Note: the PDK is modified. The flow below ran on ASAP7 with modified .lib files, in which the cells' delays, pin capacitances and power were randomly rescaled. The results are therefore not those of the original ASAP7. The other PDK files (.lef, .gds, wire RC) are unchanged.

--- src/rtl/aes_job_scheduler.sv ---
// aes_job_scheduler: shares one aes_modified core between N_REQ requesters.
// Round-robin grant, core load/start sequencing, fixed-latency capture and
// a valid/ready response channel. One job is in flight at a time.
// Optional build macro AES_SCHED_PERF_CNT_EN adds jobs_done/busy_cycles.
module aes_job_scheduler #(
  parameter int N_REQ        = 4,
  parameter int ID_W         = $clog2(N_REQ),
  parameter int CORE_LATENCY = 41
) (
  input  logic                 clk,
  input  logic                 rst,
  input  logic [N_REQ-1:0]     req_valid,
  output logic [N_REQ-1:0]     req_ready,
  input  logic [N_REQ*128-1:0] req_data,
  input  logic [N_REQ*128-1:0] req_key,
  output logic                 rsp_valid,
  input  logic                 rsp_ready,
  output logic [ID_W-1:0]      rsp_id,
  output logic [127:0]         rsp_data,
  output logic                 busy,
  output logic                 core_rst,
  output logic                 core_start,
  output logic [127:0]         core_in,
  output logic [127:0]         core_key,
  input  logic [127:0]         core_out
`ifdef AES_SCHED_PERF_CNT_EN
  ,
  output logic [31:0]          jobs_done,
  output logic [31:0]          busy_cycles
`endif
);

  localparam int CNT_W = $clog2(CORE_LATENCY + 1);

  typedef enum logic [2:0] {
    ST_IDLE  = 3'd0,
    ST_LOAD  = 3'd1,
    ST_START = 3'd2,
    ST_WAIT  = 3'd3,
    ST_RESP  = 3'd4
  } state_t;

  state_t             state_r, state_nx;
  logic [ID_W-1:0]    ptr_r, ptr_nx;
  logic [CNT_W-1:0]   cnt_r, cnt_nx;
  logic [N_REQ-1:0]   grant_s;
  logic [ID_W-1:0]    grant_idx_s;
  logic               accept_s;
  logic               rsp_valid_nx, core_rst_nx, core_start_nx, busy_nx;
  logic [ID_W-1:0]    rsp_id_nx;
  logic [127:0]       rsp_data_nx, core_in_nx, core_key_nx;

  // First valid requester at or after p, wrapping past N_REQ-1.
  function automatic logic [N_REQ-1:0] rr_pick(input logic [N_REQ-1:0] v,
                                               input logic [ID_W-1:0]  p);
    logic [N_REQ-1:0] g;
    logic             found;
    logic [ID_W:0]    s;
    g     = '0;
    found = 1'b0;
    for (int i = 0; i < N_REQ; i++) begin
      s = {1'b0, p} + (ID_W+1)'(i);
      s = (s >= (ID_W+1)'(N_REQ)) ? s - (ID_W+1)'(N_REQ) : s;
      g[s[ID_W-1:0]] = g[s[ID_W-1:0]] | (v[s[ID_W-1:0]] & ~found);
      found          = found | v[s[ID_W-1:0]];
    end
    return g;
  endfunction

  // Binary index of a one-hot vector (zero when empty).
  function automatic logic [ID_W-1:0] onehot_idx(input logic [N_REQ-1:0] g);
    logic [ID_W-1:0] r;
    r = '0;
    for (int i = 0; i < N_REQ; i++) begin
      r = r | (g[i] ? ID_W'(i) : '0);
    end
    return r;
  endfunction

  // Combinational grant: only offered while idle.
  always_comb begin
    grant_s = rr_pick(req_valid, ptr_r);
    if (state_r == ST_IDLE) begin
      req_ready = grant_s;
    end else begin
      req_ready = '0;
    end
  end

  assign accept_s    = |(req_valid & req_ready);
  assign grant_idx_s = onehot_idx(req_ready);

  // Next-state and next-value logic for every registered output.
  always_comb begin
    state_nx      = state_r;
    ptr_nx        = ptr_r;
    cnt_nx        = cnt_r;
    rsp_valid_nx  = rsp_valid;
    rsp_id_nx     = rsp_id;
    rsp_data_nx   = rsp_data;
    core_in_nx    = core_in;
    core_key_nx   = core_key;
    core_rst_nx   = 1'b0;
    core_start_nx = 1'b0;
    case (state_r)
      ST_IDLE: begin
        if (accept_s) begin
          core_in_nx  = req_data[grant_idx_s*128 +: 128];
          core_key_nx = req_key[grant_idx_s*128 +: 128];
          rsp_id_nx   = grant_idx_s;
          ptr_nx      = (grant_idx_s == ID_W'(N_REQ-1)) ? '0 : grant_idx_s + ID_W'(1);
          core_rst_nx = 1'b1;
          state_nx    = ST_LOAD;
        end else begin
          state_nx = ST_IDLE;
        end
      end
      ST_LOAD: begin
        core_start_nx = 1'b1;
        state_nx      = ST_START;
      end
      ST_START: begin
        cnt_nx   = CNT_W'(1);
        state_nx = ST_WAIT;
      end
      ST_WAIT: begin
        if (cnt_r == CNT_W'(CORE_LATENCY)) begin
          // Core output is only meaningful in this one cycle; take it as is.
          rsp_data_nx  = core_out;
          rsp_valid_nx = 1'b1;
          state_nx     = ST_RESP;
        end else begin
          cnt_nx = cnt_r + CNT_W'(1);
        end
      end
      ST_RESP: begin
        if (rsp_ready) begin
          rsp_valid_nx = 1'b0;
          state_nx     = ST_IDLE;
        end else begin
          state_nx = ST_RESP;
        end
      end
      default: begin
        state_nx = ST_IDLE;
      end
    endcase
    busy_nx = (state_nx != ST_IDLE);
  end

  // FSM state register.
  always_ff @(posedge clk) begin
    if (!rst) begin
      state_r <= ST_IDLE;
    end else begin
      state_r <= state_nx;
    end
  end

  // Datapath and output registers; reset parks the core in reset.
  always_ff @(posedge clk) begin
    if (!rst) begin
      ptr_r      <= '0;
      cnt_r      <= '0;
      rsp_valid  <= 1'b0;
      rsp_id     <= '0;
      rsp_data   <= '0;
      core_rst   <= 1'b1;
      core_start <= 1'b0;
      core_in    <= '0;
      core_key   <= '0;
      busy       <= 1'b0;
    end else begin
      ptr_r      <= ptr_nx;
      cnt_r      <= cnt_nx;
      rsp_valid  <= rsp_valid_nx;
      rsp_id     <= rsp_id_nx;
      rsp_data   <= rsp_data_nx;
      core_rst   <= core_rst_nx;
      core_start <= core_start_nx;
      core_in    <= core_in_nx;
      core_key   <= core_key_nx;
      busy       <= busy_nx;
    end
  end

`ifdef AES_SCHED_PERF_CNT_EN
  // Performance counters; the accept cycle counts as part of the job.
  always_ff @(posedge clk) begin
    if (!rst) begin
      jobs_done   <= 32'd0;
      busy_cycles <= 32'd0;
    end else begin
      jobs_done   <= jobs_done + ((rsp_valid & rsp_ready) ? 32'd1 : 32'd0);
      busy_cycles <= busy_cycles + ((busy | accept_s) ? 32'd1 : 32'd0);
    end
  end
`endif

endmodule

--- config.mk ---
export PLATFORM = asap7
export DESIGN_NAME = aes_job_scheduler
export DESIGN_NICKNAME = d
export VERILOG_FILES = /design/src/rtl/aes_job_scheduler.sv
export SDC_FILE = /design/constraint.sdc
export NUM_CORES = 1
export LEC_CHECK = 0
export ABC_AREA = 1
export BUFFER_PORTS_ARGS = -buffer_cell BUFx2_ASAP7_75t_R
export CAP_MARGIN = 20
export CORE_AREA = 2.5 2.5 51.2 51.4
export CORNER = WC
export DETAILED_ROUTE_END_ITERATION = 10
export DIE_AREA = 0 0 53.7 53.9
export SYNTH_ARGS = -nofsm -noshare
export SYNTH_HDL_FRONTEND = slang
export SYNTH_SLANG_ARGS = --single-unit
export WC_NLDM_LIB_FILES = /design/modified/asap7sc7p5t_AO_RVT_SS_nldm_211120.lib /design/modified/asap7sc7p5t_INVBUF_RVT_SS_nldm_220122.lib /design/modified/asap7sc7p5t_OA_RVT_SS_nldm_211120.lib /design/modified/asap7sc7p5t_SIMPLE_RVT_SS_nldm_211120.lib /design/modified/asap7sc7p5t_SEQ_RVT_SS_nldm_220123.lib
--- constraint.sdc ---
# times in ps, capacitances in fF
create_clock -name clk -period 590 [get_ports clk]
set_input_delay 29.5 -clock clk [delete_from_list [all_inputs] [get_ports clk]]
set_output_delay 29.5 -clock clk [all_outputs]
set_load 3 [all_outputs]
--- asap7_excerpts/config.mk ---
# Some lines of asap7/config.mk
# The design's config.mk overrides what is set with ?=.
export DONT_USE_CELLS          = *x1p*_ASAP7* *xp*_ASAP7*
export DONT_USE_CELLS          += SDF* ICG*
export IO_PLACER_H             ?= M4
export IO_PLACER_V             ?= M5
export PLACE_DENSITY ?= 0.60
export MIN_ROUTING_LAYER       ?= M2
export MIN_CLK_ROUTING_LAYER   ?= M4
export MAX_ROUTING_LAYER       ?= M7
--- asap7_excerpts/tech.lef ---
# Some lines of asap7/lef/asap7_tech_1x_201209.lef
LAYER M2
  TYPE ROUTING ;
  DIRECTION HORIZONTAL ;
  WIDTH 0.018 ;
  PITCH 0.045 0.036 ;
END M2
LAYER M3
  TYPE ROUTING ;
  DIRECTION VERTICAL ;
  PITCH 0.036 ;
  WIDTH 0.018 ;
END M3
LAYER M4
  TYPE ROUTING ;
  DIRECTION HORIZONTAL ;
  PITCH 0.048 ;
  WIDTH 0.024 ;
END M4
LAYER M5
  TYPE ROUTING ;
  DIRECTION VERTICAL ;
  PITCH 0.048 ;
  WIDTH 0.024 ;
END M5
LAYER M6
  TYPE ROUTING ;
  DIRECTION HORIZONTAL ;
  PITCH 0.064 ;
  WIDTH 0.032 ;
END M6
LAYER M7
  TYPE ROUTING ;
  DIRECTION VERTICAL ;
  PITCH 0.064 ;
  WIDTH 0.032 ;
  TYPE ROUTING ;
  DIRECTION VERTICAL ;
END M7
# Some lines of asap7/lef/asap7sc7p5t_28_R_1x_220121a.lef
SITE asap7sc7p5t
  CLASS CORE ;
  SIZE 0.054 BY 0.270 ;
END asap7sc7p5t
--- asap7_excerpts/setRC.tcl ---
# Some lines of asap7/setRC.tcl
# kohm/um and fF/um, for estimates until the routed wires are extracted.
set_layer_rc -layer M2 -resistance 4.62311E-02 -capacitance 1.84542E-01
set_layer_rc -layer M3 -resistance 3.63251E-02 -capacitance 1.53955E-01
set_layer_rc -layer M4 -resistance 2.03083E-02 -capacitance 1.89434E-01
set_layer_rc -layer M5 -resistance 1.93005E-02 -capacitance 1.71593E-01
set_layer_rc -layer M6 -resistance 1.18619E-02 -capacitance 1.76146E-01
set_layer_rc -layer M7 -resistance 1.25311E-02 -capacitance 1.47030E-01
set_wire_rc -signal -resistance 3.23151E-02 -capacitance 1.73323E-01
set_wire_rc -clock -resistance 5.13971E-02 -capacitance 1.44549E-01
--- asap7_excerpts/modified/cells.lib ---
/* Modified .lib (not the original ASAP7 values) */
/* An excerpt, not the whole library; the values are the modified ones that the flow read. It holds,
   for a selection of cell families, the type with the most total area after synthesis (run 1). Some
   cells of the worst setup path after layout (run 1) are included. Delay tables are given for some
   arcs of that path, cut to the rows and columns near its slews and loads. Of an arc's conditions,
   only those that set its delay on the path are kept. The other tables are samples, cut to their
   first index points. Units and nominal conditions, the same in each file, are given once. Other
   cells, attributes and tables are omitted. */
/* /design/modified/asap7sc7p5t_AO_RVT_SS_nldm_211120.lib (modified) */
library (asap7sc7p5t_AO_RVT_SS_nldm_211120) {
  delay_model : table_lookup;
  capacitive_load_unit (1,ff);
  leakage_power_unit : "1pW";
  time_unit : "1ps";
  voltage_unit : "1V";
  nom_voltage : 0.63;
  lu_table_template (delay_template_7x7_x1) {
    variable_1 : input_net_transition;
    variable_2 : total_output_net_capacitance;
  }
  cell (AO21x1_ASAP7_75t_R) {
    area : 0.08748;
    leakage_power () {
      value : 1005.21;
    }
    pin (Y) {
      direction : output;
      function : "(A1 * A2) + (B)";
      max_capacitance : 46.08;
      timing () {
        related_pin : "A1";
        timing_sense : positive_unate;
        timing_type : combinational;
        cell_rise (delay_template_7x7_x1) {
          index_1 ("5, 10");
          index_2 ("0.72, 1.44, 2.88");
          values ( \
            "23.5492, 28.5603, 37.7927", \
            "24.7543, 29.7684, 38.9994" \
          );
        }
      }
    }
    pin (A1) {
      direction : input;
      capacitance : 0.720308;
      rise_capacitance : 0.720308;
      fall_capacitance : 0.709884;
    }
    pin (A2) {
      direction : input;
      capacitance : 0.739553;
      rise_capacitance : 0.73922;
      fall_capacitance : 0.739553;
    }
    pin (B) {
      direction : input;
      capacitance : 0.740797;
      rise_capacitance : 0.735477;
      fall_capacitance : 0.740797;
    }
  }
}
/* /design/modified/asap7sc7p5t_INVBUF_RVT_SS_nldm_220122.lib (modified) */
library (asap7sc7p5t_INVBUF_RVT_SS_nldm_211120) {
  lu_table_template (delay_template_7x7_x1) {
    variable_1 : input_net_transition;
    variable_2 : total_output_net_capacitance;
  }
  power_lut_template (power_template_7x7_x1) {
    variable_1 : input_transition_time;
    variable_2 : total_output_net_capacitance;
  }
  cell (BUFx2_ASAP7_75t_R) {
    area : 0.0729;
    leakage_power () {
      value : 905.232;
    }
    pin (Y) {
      direction : output;
      function : "A";
      max_capacitance : 92.16;
      timing () {
        related_pin : "A";
        timing_sense : positive_unate;
        timing_type : combinational;
        cell_rise (delay_template_7x7_x1) {
          index_1 ("20, 40, 80");
          index_2 ("1.44, 2.88");
          values ( \
            "18.2372, 21.4539", \
            "22.3882, 25.6175", \
            "28.605, 31.9253" \
          );
        }
      }
    }
    pin (A) {
      direction : input;
      capacitance : 0.48624;
      rise_capacitance : 0.48624;
      fall_capacitance : 0.48612;
    }
  }
  cell (INVx1_ASAP7_75t_R) {
    area : 0.04374;
    leakage_power () {
      value : 381.865;
    }
    pin (Y) {
      direction : output;
      function : "!A";
      max_capacitance : 46.08;
      timing () {
        related_pin : "A";
        timing_sense : negative_unate;
        timing_type : combinational;
        cell_rise (delay_template_7x7_x1) {
          index_1 ("5, 10");
          index_2 ("0.72, 1.44");
          values ( \
            "7.84946, 11.5524", \
            "9.24735, 12.9758" \
          );
        }
      }
      internal_power () {
        related_pin : "A";
        rise_power (power_template_7x7_x1) {
          index_1 ("5, 10, 20");
          index_2 ("0.72, 1.44, 2.88");
          values ( \
            "0.0546507, 0.0554943, 0.0560941", \
            "0.0530884, 0.054291, 0.0549979", \
            "0.0512983, 0.0521297, 0.0530157" \
          );
        }
      }
    }
    pin (A) {
      direction : input;
      capacitance : 0.590341;
      rise_capacitance : 0.590341;
      fall_capacitance : 0.589674;
    }
  }
}
/* /design/modified/asap7sc7p5t_OA_RVT_SS_nldm_211120.lib (modified) */
library (asap7sc7p5t_OA_RVT_SS_nldm_211120) {
  lu_table_template (delay_template_7x7_x1) {
    variable_1 : input_net_transition;
    variable_2 : total_output_net_capacitance;
  }
  power_lut_template (power_template_7x7_x1) {
    variable_1 : input_transition_time;
    variable_2 : total_output_net_capacitance;
  }
  cell (OAI21x1_ASAP7_75t_R) {
    area : 0.11664;
    leakage_power () {
      value : 1202.8;
    }
    pin (Y) {
      direction : output;
      function : "(!A1 * !A2) + (!B)";
      max_capacitance : 46.08;
      timing () {
        related_pin : "A2";
        timing_sense : negative_unate;
        timing_type : combinational;
        cell_fall (delay_template_7x7_x1) {
          index_1 ("10, 20, 40");
          index_2 ("0.72, 1.44");
          values ( \
            "10.6278, 13.3796", \
            "12.8316, 15.695", \
            "16.2415, 19.547" \
          );
        }
      }
      timing () {
        related_pin : "B";
        timing_sense : negative_unate;
        timing_type : combinational;
        when : "(!A1 * A2)";
        cell_fall (delay_template_7x7_x1) {
          index_1 ("80, 160, 320");
          index_2 ("1.44, 2.88");
          values ( \
            "29.1925, 37.5927", \
            "38.8711, 50.2685", \
            "52.292, 67.3976" \
          );
        }
      }
      internal_power () {
        related_pin : "B";
        when : "(!A1 * A2)";
        rise_power (power_template_7x7_x1) {
          index_1 ("5, 10, 20");
          index_2 ("0.72, 1.44, 2.88");
          values ( \
            "0.200441, 0.202949, 0.20515", \
            "0.196878, 0.199381, 0.202929", \
            "0.192073, 0.195444, 0.197809" \
          );
        }
      }
    }
    pin (A1) {
      direction : input;
      capacitance : 1.33671;
      rise_capacitance : 1.33671;
      fall_capacitance : 1.32402;
    }
    pin (A2) {
      direction : input;
      capacitance : 1.13668;
      rise_capacitance : 1.13668;
      fall_capacitance : 1.13425;
    }
    pin (B) {
      direction : input;
      capacitance : 1.51783;
      rise_capacitance : 1.51663;
      fall_capacitance : 1.51783;
    }
  }
}
/* /design/modified/asap7sc7p5t_SIMPLE_RVT_SS_nldm_211120.lib (modified) */
library (asap7sc7p5t_SIMPLE_RVT_SS_nldm_211120) {
  lu_table_template (delay_template_7x7_x1) {
    variable_1 : input_net_transition;
    variable_2 : total_output_net_capacitance;
  }
  cell (AND2x2_ASAP7_75t_R) {
    area : 0.08748;
    leakage_power () {
      value : 1016.31;
    }
    pin (Y) {
      direction : output;
      function : "(A * B)";
      max_capacitance : 92.16;
      timing () {
        related_pin : "B";
        timing_sense : positive_unate;
        timing_type : combinational;
        cell_fall (delay_template_7x7_x1) {
          index_1 ("20, 40");
          index_2 ("1.44, 2.88");
          values ( \
            "20.8993, 23.8138", \
            "25.3641, 28.2252" \
          );
        }
      }
    }
    pin (A) {
      direction : input;
      capacitance : 0.648869;
      rise_capacitance : 0.648869;
      fall_capacitance : 0.633873;
    }
    pin (B) {
      direction : input;
      capacitance : 0.711063;
      rise_capacitance : 0.710338;
      fall_capacitance : 0.711063;
    }
  }
  cell (NAND2x1_ASAP7_75t_R) {
    area : 0.08748;
    leakage_power () {
      value : 571.144;
    }
    pin (Y) {
      direction : output;
      function : "(!A) + (!B)";
      max_capacitance : 46.08;
      timing () {
        related_pin : "A";
        timing_sense : negative_unate;
        timing_type : combinational;
        cell_rise (delay_template_7x7_x1) {
          index_1 ("5, 10");
          index_2 ("0.72, 1.44");
          values ( \
            "15.5491, 20.4795", \
            "17.257, 22.2298" \
          );
        }
      }
    }
    pin (A) {
      direction : input;
      capacitance : 1.17462;
      rise_capacitance : 1.17462;
      fall_capacitance : 1.13337;
    }
    pin (B) {
      direction : input;
      capacitance : 1.17404;
      rise_capacitance : 1.17393;
      fall_capacitance : 1.17404;
    }
  }
  cell (NOR2x1_ASAP7_75t_R) {
    area : 0.08748;
    leakage_power () {
      value : 1068.5;
    }
    pin (Y) {
      direction : output;
      function : "(!A * !B)";
      max_capacitance : 46.08;
    }
    pin (A) {
      direction : input;
      capacitance : 1.13765;
      rise_capacitance : 1.10484;
      fall_capacitance : 1.13765;
    }
    pin (B) {
      direction : input;
      capacitance : 1.15634;
      rise_capacitance : 1.15634;
      fall_capacitance : 1.15426;
    }
  }
  cell (NOR2x2_ASAP7_75t_R) {
    area : 0.1458;
    pin (Y) {
      direction : output;
      function : "(!A * !B)";
      max_capacitance : 92.16;
      timing () {
        related_pin : "A";
        timing_sense : negative_unate;
        timing_type : combinational;
        cell_fall (delay_template_7x7_x1) {
          index_1 ("10, 20");
          index_2 ("2.88, 5.76");
          values ( \
            "12.9914, 18.3564", \
            "15.7696, 21.1261" \
          );
        }
      }
    }
    pin (A) {
      direction : input;
      capacitance : 2.19026;
      rise_capacitance : 2.12783;
      fall_capacitance : 2.19026;
    }
    pin (B) {
      direction : input;
      capacitance : 2.33194;
      rise_capacitance : 2.33194;
      fall_capacitance : 2.32889;
    }
  }
  cell (OR3x1_ASAP7_75t_R) {
    area : 0.08748;
    leakage_power () {
      value : 516.748;
    }
    pin (Y) {
      direction : output;
      function : "(A) + (B) + (C)";
      max_capacitance : 46.08;
      timing () {
        related_pin : "A";
        timing_sense : positive_unate;
        timing_type : combinational;
        cell_rise (delay_template_7x7_x1) {
          index_1 ("5, 10");
          index_2 ("0.72, 1.44");
          values ( \
            "15.7857, 19.7847", \
            "17.2167, 21.2355" \
          );
        }
      }
    }
    pin (A) {
      direction : input;
      capacitance : 0.554671;
      rise_capacitance : 0.554671;
      fall_capacitance : 0.553923;
    }
    pin (B) {
      direction : input;
      capacitance : 0.516012;
      rise_capacitance : 0.509352;
      fall_capacitance : 0.516012;
    }
    pin (C) {
      direction : input;
      capacitance : 0.516538;
      rise_capacitance : 0.507515;
      fall_capacitance : 0.516538;
    }
  }
}
/* /design/modified/asap7sc7p5t_SEQ_RVT_SS_nldm_220123.lib (modified) */
library (asap7sc7p5t_SEQ_RVT_SS_nldm_220123) {
  lu_table_template (delay_template_7x7) {
    variable_1 : input_net_transition;
    variable_2 : total_output_net_capacitance;
  }
  power_lut_template (passive_power_template_7x1) {
    variable_1 : input_transition_time;
  }
  cell (DFFHQNx1_ASAP7_75t_R) {
    area : 0.2916;
    leakage_power () {
      value : 2738.97;
    }
    pin (QN) {
      direction : output;
      function : "IQN";
      max_capacitance : 46.08;
      timing () {
        related_pin : "CLK";
        timing_sense : non_unate;
        timing_type : rising_edge;
        cell_fall (delay_template_7x7) {
          index_1 ("5, 10, 20");
          index_2 ("0.72, 1.44, 2.88, 5.76");
          values ( \
            "53.7758, 60.2562, 70.4569, 85.3078", \
            "55.1898, 61.6669, 71.8779, 86.7329", \
            "58.0125, 64.4895, 74.6931, 89.5541" \
          );
        }
      }
    }
    pin (CLK) {
      direction : input;
      capacitance : 0.442172;
      rise_capacitance : 0.442101;
      fall_capacitance : 0.442172;
      internal_power () {
        when : "(!D * !QN)";
        fall_power (passive_power_template_7x1) {
          index_1 ("5, 10");
          values ( \
            "0.356529, 0.354867" \
          );
        }
      }
    }
    pin (D) {
      direction : input;
      capacitance : 0.519479;
      rise_capacitance : 0.519479;
      fall_capacitance : 0.51347;
    }
    ff (IQN,IQNN) {
      clocked_on : "CLK";
      next_state : "!D";
    }
  }
}
The following results are with the modified .lib, not the original.
The excerpt's cells in the synthesized netlist (run 1)
{ "synth_cell_usage": {"columns": ["cell", "n", "area_um2"], "rows": [
  ["DFFHQNx1", 401, 116.932],
  ["OAI21x1", 777, 90.629],
  ["INVx1", 1191, 52.094],
  ["AND2x2", 537, 46.977],
  ["NAND2x1", 255, 22.307],
  ["BUFx2", 257, 18.735],
  ["NOR2x1", 28, 2.449],
  ["NOR2x2", 8, 1.166],
  ["AO21x1", 6, 0.525],
  ["OR3x1", 1, 0.087],
  ["other types (15)", 850, 80.132],
  ["total", 4311, 432.035]
]} }

Cell delays on the worst setup path of the routed design (run 1)
With extracted wires. A load is pins plus wire; the timer also models wire resistance, so a delay can differ from the table's value at that load.
{ "layout_launch": {"path_kind": "reg-to-reg", "launch_clk_at_ps": 75.3} }
{ "layout_path_arcs": {"columns": ["cell", "arc", "edge_in_out", "wire_delay_in_ps", "input_slew_ps", "fanout", "load_fF", "arc_delay_ps", "out_arrival_ps"], "rows": [
  ["DFFHQNx1", "CLK->QN", "rise->fall", 0.0, 12.3, 2, 2.46, 69.5, 144.8],
  ["BUFx3", "A->Y", "fall->fall", 0.1, 40.1, 10, 9.06, 31.1, 176.0],
  ["AND2x2", "A->Y", "fall->fall", 1.1, 24.6, 3, 3.82, 27.1, 204.2],
  ["NOR2x2", "A->Y", "fall->rise", 0.3, 17.3, 6, 6.09, 24.2, 228.7],
  ["AND2x2", "B->Y", "rise->rise", 0.4, 38.9, 1, 2.35, 26.2, 255.2],
  ["NOR2x2", "A->Y", "rise->fall", 0.2, 15.7, 5, 4.64, 17.6, 273.1],
  ["AND2x2", "B->Y", "fall->fall", 0.6, 24.5, 1, 0.82, 20.6, 294.3],
  ["AND2x2", "A->Y", "fall->fall", 0.1, 7.7, 4, 5.04, 25.4, 319.7],
  ["OAI21x1", "A2->Y", "fall->rise", 0.4, 21.4, 1, 2.49, 26.2, 346.4],
  ["NOR2x2", "B->Y", "rise->fall", 0.2, 40.7, 4, 6.44, 26.9, 373.5],
  ["NOR2x2", "A->Y", "fall->rise", 0.3, 31.3, 2, 1.98, 16.6, 390.4],
  ["BUFx6f", "A->Y", "rise->rise", 0.2, 18.4, 17, 25.33, 26.9, 417.5],
  ["BUFx8", "A->Y", "rise->rise", 10.1, 53.5, 48, 83.82, 42.9, 470.4],
  ["OAI21x1", "B->Y", "rise->fall", 64.4, 216.1, 1, 1.77, 46.4, 581.2],
  ["OAI21x1", "A2->Y", "fall->rise", 0.3, 53.3, 1, 0.71, 21.3, 602.8],
  ["BUFx2", "A->Y", "rise->rise", 0.1, 25.3, 1, 1.47, 19.4, 622.2],
  ["OAI21x1", "A2->Y", "rise->fall", 0.2, 10.4, 1, 0.61, 10.3, 632.7],
  ["BUFx2", "A->Y", "fall->fall", 0.0, 13.7, 1, 0.63, 17.1, 649.9]
]} }
{ "layout_path_end": {"arrival_ps": 649.9, "required_time_ps": 667.5, "path_slack_ps": 17.6} }

The following results are with the modified .lib, not the original.
==> results.yml, run 1 <==
outcome:
  outcome: "finished clean"
final_layout:
  final_nets: 8081
  antenna_cells: 0
  layout-drive-gt1-share: 0.540
  layout_commonest_cell: "BUFx2"
  areaGrowthSynthToFinish_pct: 51.2
  layout_common_cells: "BUFx2 (2720), INVx1 (1188), OAI21x1 (777), AND2x2 (537), AND3x1 (525)"
  final_cell_area_um2: 653
power_and_ir_drop:
  totalPowerFinal_uw: 6680
  p_leak_uw: 5.02
  internal-power_uw: 2760
  clock_power_share: 0.086
  cellPowerDensity_nw_per_um2: 10200
  power_frac_comb: 0.797
  vdd_drop_max_mv: 4.74
  seqPwrFrac: 0.117
  p_sw_frac: 0.586
  switching_power_uw: 3920
die:
  rows: 180
  ios: 1553
  initial_core_util: 0.183
  dieArea_um2: 2890
  die_height_um: 53.9
  core_um2: 2360
  die_width_um: 53.7
clocking:
  clk_latency_ps: 79
  clock-sinks: 401
  cts-root-buf: "BUFx16f"
  clockBufferDepth: 3
  cts_tree: "done"
  h-tree-depth: 1
  cts_buffers: 30
  clk_pin_slew_ps: 14
global_routing:
  top_usage_layer: "M3"
  grt_use_m2: 0.197
  grt_pass1_wl_um: 37600
  grt.m3_usage: 0.198
  grt_usage: 0.116
  grt_pass1_vias: 45300
  use_m4: 0.109
  grt_max_degree: 130
  gr-total-overflow: 0
timing:
  setup_violations: 0
  fin_skew_ps: 10.0
  clock.fmax_ghz: 1.75
  min_period_ps: 572
  layout_setup_ws_ps: 17.6
  fin_tns_setup_ps: 0
  slew_headroom: 0.0371
  period_share: 0.970
  worst_pin_slew_ps: 308
  finalMaxSlewViolations: 0
  hold_viol: 0
  rsz0062_at_grt: "no"
  whs_ps: 6.99
routing:
  drt-pass1-iter-count: 4
  postRouteAntennaNets: 0
  routedWlPerCell_um: 3.96
  wirelength_m2_um: 8110
  initialDrtViolationCount: 632
  wl_m4_um: 6300
  wl_m3_um: 11500
  viasPerCell: 6.72
  wl_um: 29300
  vias: 49700
  drc_errors: 0
worst_setup_path:
  path_max_fanout: 48
  critPathSlowestCell: "DFFHQNx1"
  crit_required_ps: 668
  endpoint_kind: "flop"
  criticalPathCategory: "flop to flop"
  critical-path-max-stage-delay_ps: 70
  cp-start-kind: "flop"
  crit_arrival_ps: 650
  crit_chain: "BUFx3 -> AND2x2 -> NOR2x2 -> AND2x2 -> NOR2x2 -> AND2x2 -> AND2x2 -> OAI21x1 -> NOR2x2 -> NOR2x2 -> BUFx6f -> BUFx8 -> OAI21x1 -> OAI21x1 -> BUFx2 -> OAI21x1 -> BUFx2"
logic_synthesis:
  synth_area_leaders: "DFFHQNx1 (27%), OAI21x1 (21%), INVx1 (12%)"
  yosysWarnings: 1
  synth_cell_type_count: 25
  synth_top_area_frac: 0.271
  ys_seq_area_frac: 0.271
  syn_inst: 4311
  synth_top_area_cell: "DFFHQNx1"
  syn_avg_cell_area_um2: 0.100
  synthesis.nets: 5470
  ys_seq_elements: 401
  synthesis.area_um2: 432
place:
  dp_hpwl_um: 25200
  gp_congestion: 0.692
  placedInstanceArea_um2: 552
  io_buffer_count: 1552
  place_ws_ps: 30.1
run:
  maxCapViolCount: 0
worst_hold_path:
  hp-class: "input pin to flop"
==> flip-flops by register name, indices dropped and copies added (netlist names) <==
name and count:
core_rst 1, core_in 128, rsp_id 2, state_r 3
cnt_r 6, rsp_data 128, core_start 1, busy 1
rsp_valid 1, core_key 128, ptr_r 2
==> kinds of logic (layout without fill, tap and decap cells) <==
group,Yosys count,after routing,synth area share
buffers and inverters,1493,4127,0.176
AOI/OAI and AO/OA,1054,1054,0.276
DFF,401,401,0.271
and+or+nand+nor,1363,1363,0.278
==> per-layer routing <==
metal,vias up,part of all wire
M1,18300,-
M2,25400,0.28
M3,4632,0.39
M4,1281,0.22
M5,76,0.11
M6,12,0.0030
M7,-,0.000034
==> per-stage QoR <==
| stage | util | std cells |
|---|---|---|
| global route | 0.276 | 7396 |
| finish | 0.276 | 7396 |
| global placement | 0.233 | 6171 |
| detailed placement | 0.233 | 6171 |
| floorplan | - | 4311 |
| CTS | 0.276 | 7391 |
==> synthesized netlist by cell type, drive strengths merged <==
cell and n:
AND4 6, AOI211 1, NOR2 36, OR3 1
OA211 3, NAND2 255, INV 1194, AOI221 1
NOR3 2, BUF 299, AO21 6, AOI21 1
DFFHQN 401, AND2 537, OAI21 777, AND3 525
AND5 1, AOI22 1, OA21 264
==> timing repair <==
| action | CTS | global route |
|---|---|---|
| setup buffers | 0 | 5 |
| endpoints found under the hold margin | 384 | 0 |
| resized for setup | 0 | 7 |
| hold buffers | 1165 | 0 |
| setup endpoints to repair | 0 | 40 |
==> critical path, delay by kind of cell (launching register included) <==
kind            cells  cell delay [ps]
simple gates        8              185
buf+inv             5              137
flops               1               70
compound gates      4              104
==> cell type report <==
type	instances	area, um2
Clock inverter	17	2.42
Sequential cell	401	117
Tap cell	451	13.2
Timing Repair Buffer	2878	216
Clock buffer	38	13.5
Inverter	1194	52.5
Fill cell	11000	1710
Multi-Input combinational cell	2417	239
==> worst paths after layout <==
path,from,end,slack [ps],depth (start not counted)
worst max-delay path,ptr_r[0],core_key[89],18,17
worst min-delay path,req_data[70],core_in[70],7,4
worst max register to register,ptr_r[0],core_key[89],18,17
worst min register to register,cnt_r[5],cnt_r[5],69,1
==> power by group through the flow <==
stage | registers (uW) | logic [uW] | clock network [uW]
global route | 785 | 5570 | 602
finish | 780 | 5330 | 575
detailed placement | 790 | 4900 | 0
global placement | 790 | 4880 | 0
floorplan | 786 | 3870 | 0
CTS | 780 | 5310 | 580
No activity file was read; power rests on OpenSTA's default activity.
==> run 2, diff against run 1 <==
--- a/config.mk
+++ b/config.mk
@@ -12,6 +12,7 @@
 export CORNER = WC
 export DETAILED_ROUTE_END_ITERATION = 10
 export DIE_AREA = 0 0 53.7 53.9
+export MAX_ROUTING_LAYER = M5
 export SYNTH_ARGS = -nofsm -noshare
 export SYNTH_HDL_FRONTEND = slang
 export SYNTH_SLANG_ARGS = --single-unit
The following results are with the modified .lib, not the original.
==> run 2 against run 1 <==
Critical path depth is the same. Sequential cell count is the same. Cell area is 0.12% higher. Combinational power hardly changed. Wire length down 1.4%. Sequential share of layout area hardly changed. Worst hold slack gained 5.3 ps. Clock power fell by 2%. Fmax fell by 1.8%. Sequential power barely moved. Utilization about the same. Highest routed layer is now M5. Count of clock-buffer cells in the layout shrank 4.
==> results.yml, run 2 (synthesized netlist as in run 1, its figures left out) <==
die:
  rows: 180
  initial_core_util: 0.183
  dieArea_um2: 2890
  core_um2: 2360
  ios: 1553
  die_width_um: 53.7
  die_height_um: 53.9
place:
  gp_congestion: 0.768
  dp_hpwl_um: 24800
  place_inst: 6162
  io_buffer_count: 1552
  placedInstanceArea_um2: 551
final_layout:
  instances_no_fill: 7395
  layout_common_cells: "BUFx2 (2725), INVx1 (1188), OAI21x1 (777), AND2x2 (537), AND3x1 (523)"
  layout-drive-gt1-share: 0.540
  final_util: 0.277
  final_cell_area_um2: 654
  antenna_cells: 0
  areaGrowthSynthToFinish_pct: 51.4
  layout_commonest_cell: "BUFx2"
  final_nets: 8080
  top_regs: "core_in: 128 flops, core_key: 128 flops, rsp_data: 128 flops"
timing:
  finalMaxSlewViolations: 0
  slew_headroom: 0.189
  whs_ps: 12.3
  hold_viol: 0
  fin_skew_ps: 9.17
  period_share: 0.988
  setup_violations: 0
  clock.fmax_ghz: 1.72
  worst_pin_slew_ps: 260
  min_period_ps: 583
global_routing:
  grt_usage: 0.148
  grt_max_degree: 130
  gr-total-overflow: 0
  grt_pass1_vias: 44700
  grt_pass1_wl_um: 37200
worst_setup_path:
  endpoint_kind: "flop"
  crit_required_ps: 660
  cp-start-kind: "flop"
  crit_arrival_ps: 653
  criticalPathCategory: "flop to flop"
  path_max_fanout: 40
clocking:
  cts-root-buf: "BUFx16f"
  clk_pin_slew_ps: 14
  h-tree-depth: 1
  clock-sinks: 401
  cts_buffers: 29
  clockBufferDepth: 3
  clk_latency_ps: 77
  cts_tree: "done"
routing:
  drt-pass1-iter-count: 4
  wirelength_m2_um: 9140
  postRouteAntennaNets: 0
  vias: 50100
  wl_m4_um: 5190
  wl_m3_um: 11500
  drc_errors: 0
  routedWlPerCell_um: 3.91
  initialDrtViolationCount: 594
  viasPerCell: 6.78
  wl_um: 28900
power_and_ir_drop:
  vdd_drop_max_mv: 5.16
  cellPowerDensity_nw_per_um2: 10200
  p_leak_uw: 5.03
run:
  maxCapViolCount: 0
outcome:
  outcome: "finished clean"
worst_hold_path:
  hp-class: "input pin to flop"
run 2: worst max-delay path, cell delays in order (launching register included):
cell and delay (ps):
DFFHQNx1 66, BUFx3 30, AND2x2 27, NOR2x2 25, AND2x2 26, NOR2x2 17, AND2x2 20, AND2x2 25
OAI21x1 25, NOR2x2 27, NOR2x2 21, BUFx6f 27, BUFx12f 31, OAI21x1 44, OAI21x1 22, BUFx2 20
OAI21x1 11, BUFx2 17
run 2: worst paths after layout:
path,start,end,slack [ps],depth (start not counted)
hold reg to reg,cnt_r[5],cnt_r[5],69,1
hold / removal,req_key[163],core_key[35],12,5
setup reg to reg,ptr_r[0],core_key[109],7,17
setup / recovery,ptr_r[0],core_key[109],7,17
run 2: where the power goes:
part | total [uW] | internal, uW | switching (uW)
combinational | 5340 | 1720 | 3610
clock | 562 | 269 | 293
sequential | 779 | 742 | 36.1
total | 6680 | 2730 | 3940
run 2: per-layer routing:
layer / vias to the layer above / GRT usage / part of all wire
M1: 18300 / - / -
M2: 26100 / 0.222 / 0.32
M3: 4660 / 0.200 / 0.40
M4: 1130 / 0.0791 / 0.18
M5: 0 / 0.0656 / 0.11
M6: 0 / - / 0
M7: - / - / 0
run 2: cell type report:
| cell class | count | area (um2) |
|---|---|---|
| tap | 451 | 13.2 |
| timing repair buffer | 2878 | 216 |
| clock inverter | 20 | 3.22 |
| clock buffer | 34 | 12.8 |
| sequential | 401 | 117 |
| multi-input combinational | 2417 | 239 |
| fill | 10900 | 1710 |
| inverter | 1194 | 52.5 |
run 2: stage by stage:
step	setup WS (ps)	total power (uW)	TNS, ps
2_1_floorplan	115	4650	0
3_3_place_gp	24.0	5680	0
3_5_place_dp	21.4	5690	0
4_1_cts	2.93	6640	0
5_1_grt	-0.541	6940	-0.541
6_report	7.06	6680	0
run 2: what timing repair did:
action / CTS / global route
hold buffers: 1172 / 0
resized for setup: 0 / 24
setup buffers: 0 / 7
endpoints found under the setup margin: 0 / 169
endpoints found under the hold margin: 386 / 0
==> run 3, diff against run 2 <==
--- a/config.mk
+++ b/config.mk
@@ -10,8 +10,10 @@
 export CAP_MARGIN = 20
 export CORE_AREA = 2.5 2.5 51.2 51.4
 export CORNER = WC
+export CTS_BUF_LIST = BUFx8_ASAP7_75t_R
 export DETAILED_ROUTE_END_ITERATION = 10
 export DIE_AREA = 0 0 53.7 53.9
+export GPL_ROUTABILITY_DRIVEN = 1
 export MAX_ROUTING_LAYER = M5
 export SYNTH_ARGS = -nofsm -noshare
 export SYNTH_HDL_FRONTEND = slang
The following results are with the modified .lib, not the original.
==> run 3 against run 2 <==
The flow now finishes with violations (slew limit). Critical path depth stayed put. Non-clock buffer count is 93 higher. Clock power is 5.7% lower. Critical path type unchanged. Largest power group unchanged. Clock skew is 3.3 ps lower. Register-to-register slack worse by 7 ps. Fmax is 1.2% lower.
==> results.yml, run 3 (synthesized netlist as in run 1, its figures left out) <==
clocking:
  cts_tree: "done"
  cts-root-buf: "BUFx8"
  h-tree-depth: 3
  cts_buffers: 66
  clock-sinks: 401
  clk_pin_slew_ps: 14
  clockBufferDepth: 3
  clk_latency_ps: 81
timing:
  period_share: 1.00
  clock.fmax_ghz: 1.70
  setup_violations: 0
  layout_setup_ws_ps: 0.159
  rsz0062_at_grt: "yes"
  finalMaxSlewViolations: 29
  slew_headroom: -0.0648
  fin_tns_setup_ps: 0
  worst_pin_slew_ps: 341
  min_period_ps: 590
  hold_viol: 0
  fin_skew_ps: 5.89
final_layout:
  final_nets: 8210
  layout_common_cells: "BUFx2 (2818), INVx1 (1208), OAI21x1 (777), AND2x2 (537), AND3x1 (525)"
  final_util: 0.280
  layout-drive-gt1-share: 0.547
  instances_no_fill: 7549
  areaGrowthSynthToFinish_pct: 53.0
  antenna_cells: 0
  top_regs: "core_in: 128 flops, core_key: 128 flops, rsp_data: 128 flops"
  layout_commonest_cell: "BUFx2"
place:
  io_buffer_count: 1552
  place_inst: 6162
  gp_congestion: 0.768
  dp_hpwl_um: 24800
  place_ws_ps: 21.4
worst_setup_path:
  criticalPathCategory: "flop to flop"
  cp_num_buf_inv: 5
  reg2reg_depth: 17
  path_max_fanout: 40
  r2r-end: "core_key[82]"
  endpoint_kind: "flop"
  rrSetupSlack_ps: 0.2
  cp-start-kind: "flop"
  cp_top_family: "simple AND/OR/NAND/NOR gates"
  r2r_start: "ptr_r[0]"
  crit_arrival_ps: 666
  crit_required_ps: 666
  crit_chain: "BUFx3 -> AND2x2 -> NOR2x2 -> AND2x2 -> NOR2x2 -> AND2x2 -> AND2x2 -> OAI21x1 -> NOR2x2 -> NOR2x2 -> BUFx6f -> BUFx12f -> OAI21x1 -> OAI21x1 -> BUFx2 -> OAI21x1 -> BUFx2"
  critPathSlowestCell: "DFFHQNx1"
  critical-path-max-stage-delay_ps: 65
worst_hold_path:
  hp-class: "input pin to flop"
  holdPathEnd: "core_in[59]"
  hold-path-cell-count: 5
  worstHoldStart: "req_data[187]"
power_and_ir_drop:
  vdd_drop_max_mv: 5.22
  cellPowerDensity_nw_per_um2: 10200
  totalPowerFinal_uw: 6710
  p_leak_uw: 5.08
routing:
  wirelength_m2_um: 9160
  initialDrtViolationCount: 716
  vias: 50600
  wl_m3_um: 11600
  drc_errors: 0
  wl_um: 29000
  viasPerCell: 6.70
  routedWlPerCell_um: 3.84
  wl_m4_um: 5210
  drt-pass1-iter-count: 4
  postRouteAntennaNets: 0
run:
  maxCapViolCount: 0
die:
  die_height_um: 53.9
  core_um2: 2360
  rows: 180
  die_width_um: 53.7
  ios: 1553
  initial_core_util: 0.183
  dieArea_um2: 2890
outcome:
  violations: "slew limit"
  outcome: "complete, but fails checks"
global_routing:
  grt_pass1_wl_um: 37500
  grt_pass1_vias: 45600
  gr-total-overflow: 0
  grt_max_degree: 130
  grt_usage: 0.149
-- run 3: cell count changes in the layout (fill, tap and decap cells not counted), moves of 2 or more --
cell        previous run  this run
BUFx24                26         0
INVx6                  3         0
AND3x2                 2         0
BUFx2               2725      2818
CKINVDCx10             2         0
INVx1               1188      1208
BUFx4f                 7         2
AND3x1               523       525
INVx4                  4         7
BUFx16f                4         0
BUFx8                  1        78
-- run 3: how the worst max path moves through the flow --
stage / startpoint / to / slack, ps / cells past startpoint
after detailed placement: ptr_r[1] / core_in[88] / 21 / 16
final: ptr_r[0] / core_key[82] / 0.2 / 17
after CTS: ptr_r[1] / core_key[46] / 3 / 18
after global placement: ptr_r[1] / core_in[88] / 24 / 16
after floorplan: ptr_r[0] / core_in[100] / 115 / 16
after global routing: ptr_r[0] / core_key[82] / -0.7 / 17
-- run 3: report_power, final --
group / internal (uW) / switching, uW
Combinational: 1760 / 3630
Clock: 239 / 291
Sequential: 743 / 36.1
-- run 3: routing by layer --
layer,track usage,vias up,share of wire
M7,-,-,0
M3,0.200,4593,0.40
M2,0.221,26200,0.32
M1,-,18600,-
M6,-,0,0
M5,0.0676,0,0.10
M4,0.0834,1171,0.18
-- run 3: worst register-to-register path, stage by stage, from the launching register on --
cell and delay [ps]:
DFFHQNx1 65, BUFx3 30, AND2x2 28, NOR2x2 25, AND2x2 26, NOR2x2 18, AND2x2 21, AND2x2 25
OAI21x1 26, NOR2x2 29, NOR2x2 22, BUFx6f 28, BUFx12f 61, OAI21x1 116, OAI21x1 21, BUFx2 19
OAI21x1 10, BUFx2 17
-- run 3: layout make-up --
class                   instances  area [um2]
clock inverters                39        3.25
inverters                    1194        52.5
well taps                     451        13.2
repair buffers               2971         223
flip-flops and latches        401         117
multi-input cells            2417         239
clock buffers                  76        13.3
fillers                     11000        1700
-- run 3: stage by stage --
step           hold slack (ps)  instance area (um2)
2_1_floorplan             35.4                  432
3_3_place_gp              58.2                  551
3_5_place_dp              57.8                  551
4_1_cts                  -10.3                  660
5_1_grt                  0.792                  661
6_report                  9.10                  661
-- run 3: what timing repair did --
item                                    4_1_cts  5_1_grt
setup buffers                                 0        5
hold buffers                               1258        9
gates resized for setup                       0       16
endpoints found under the hold margin       386        6
endpoints found under the setup margin        0      153
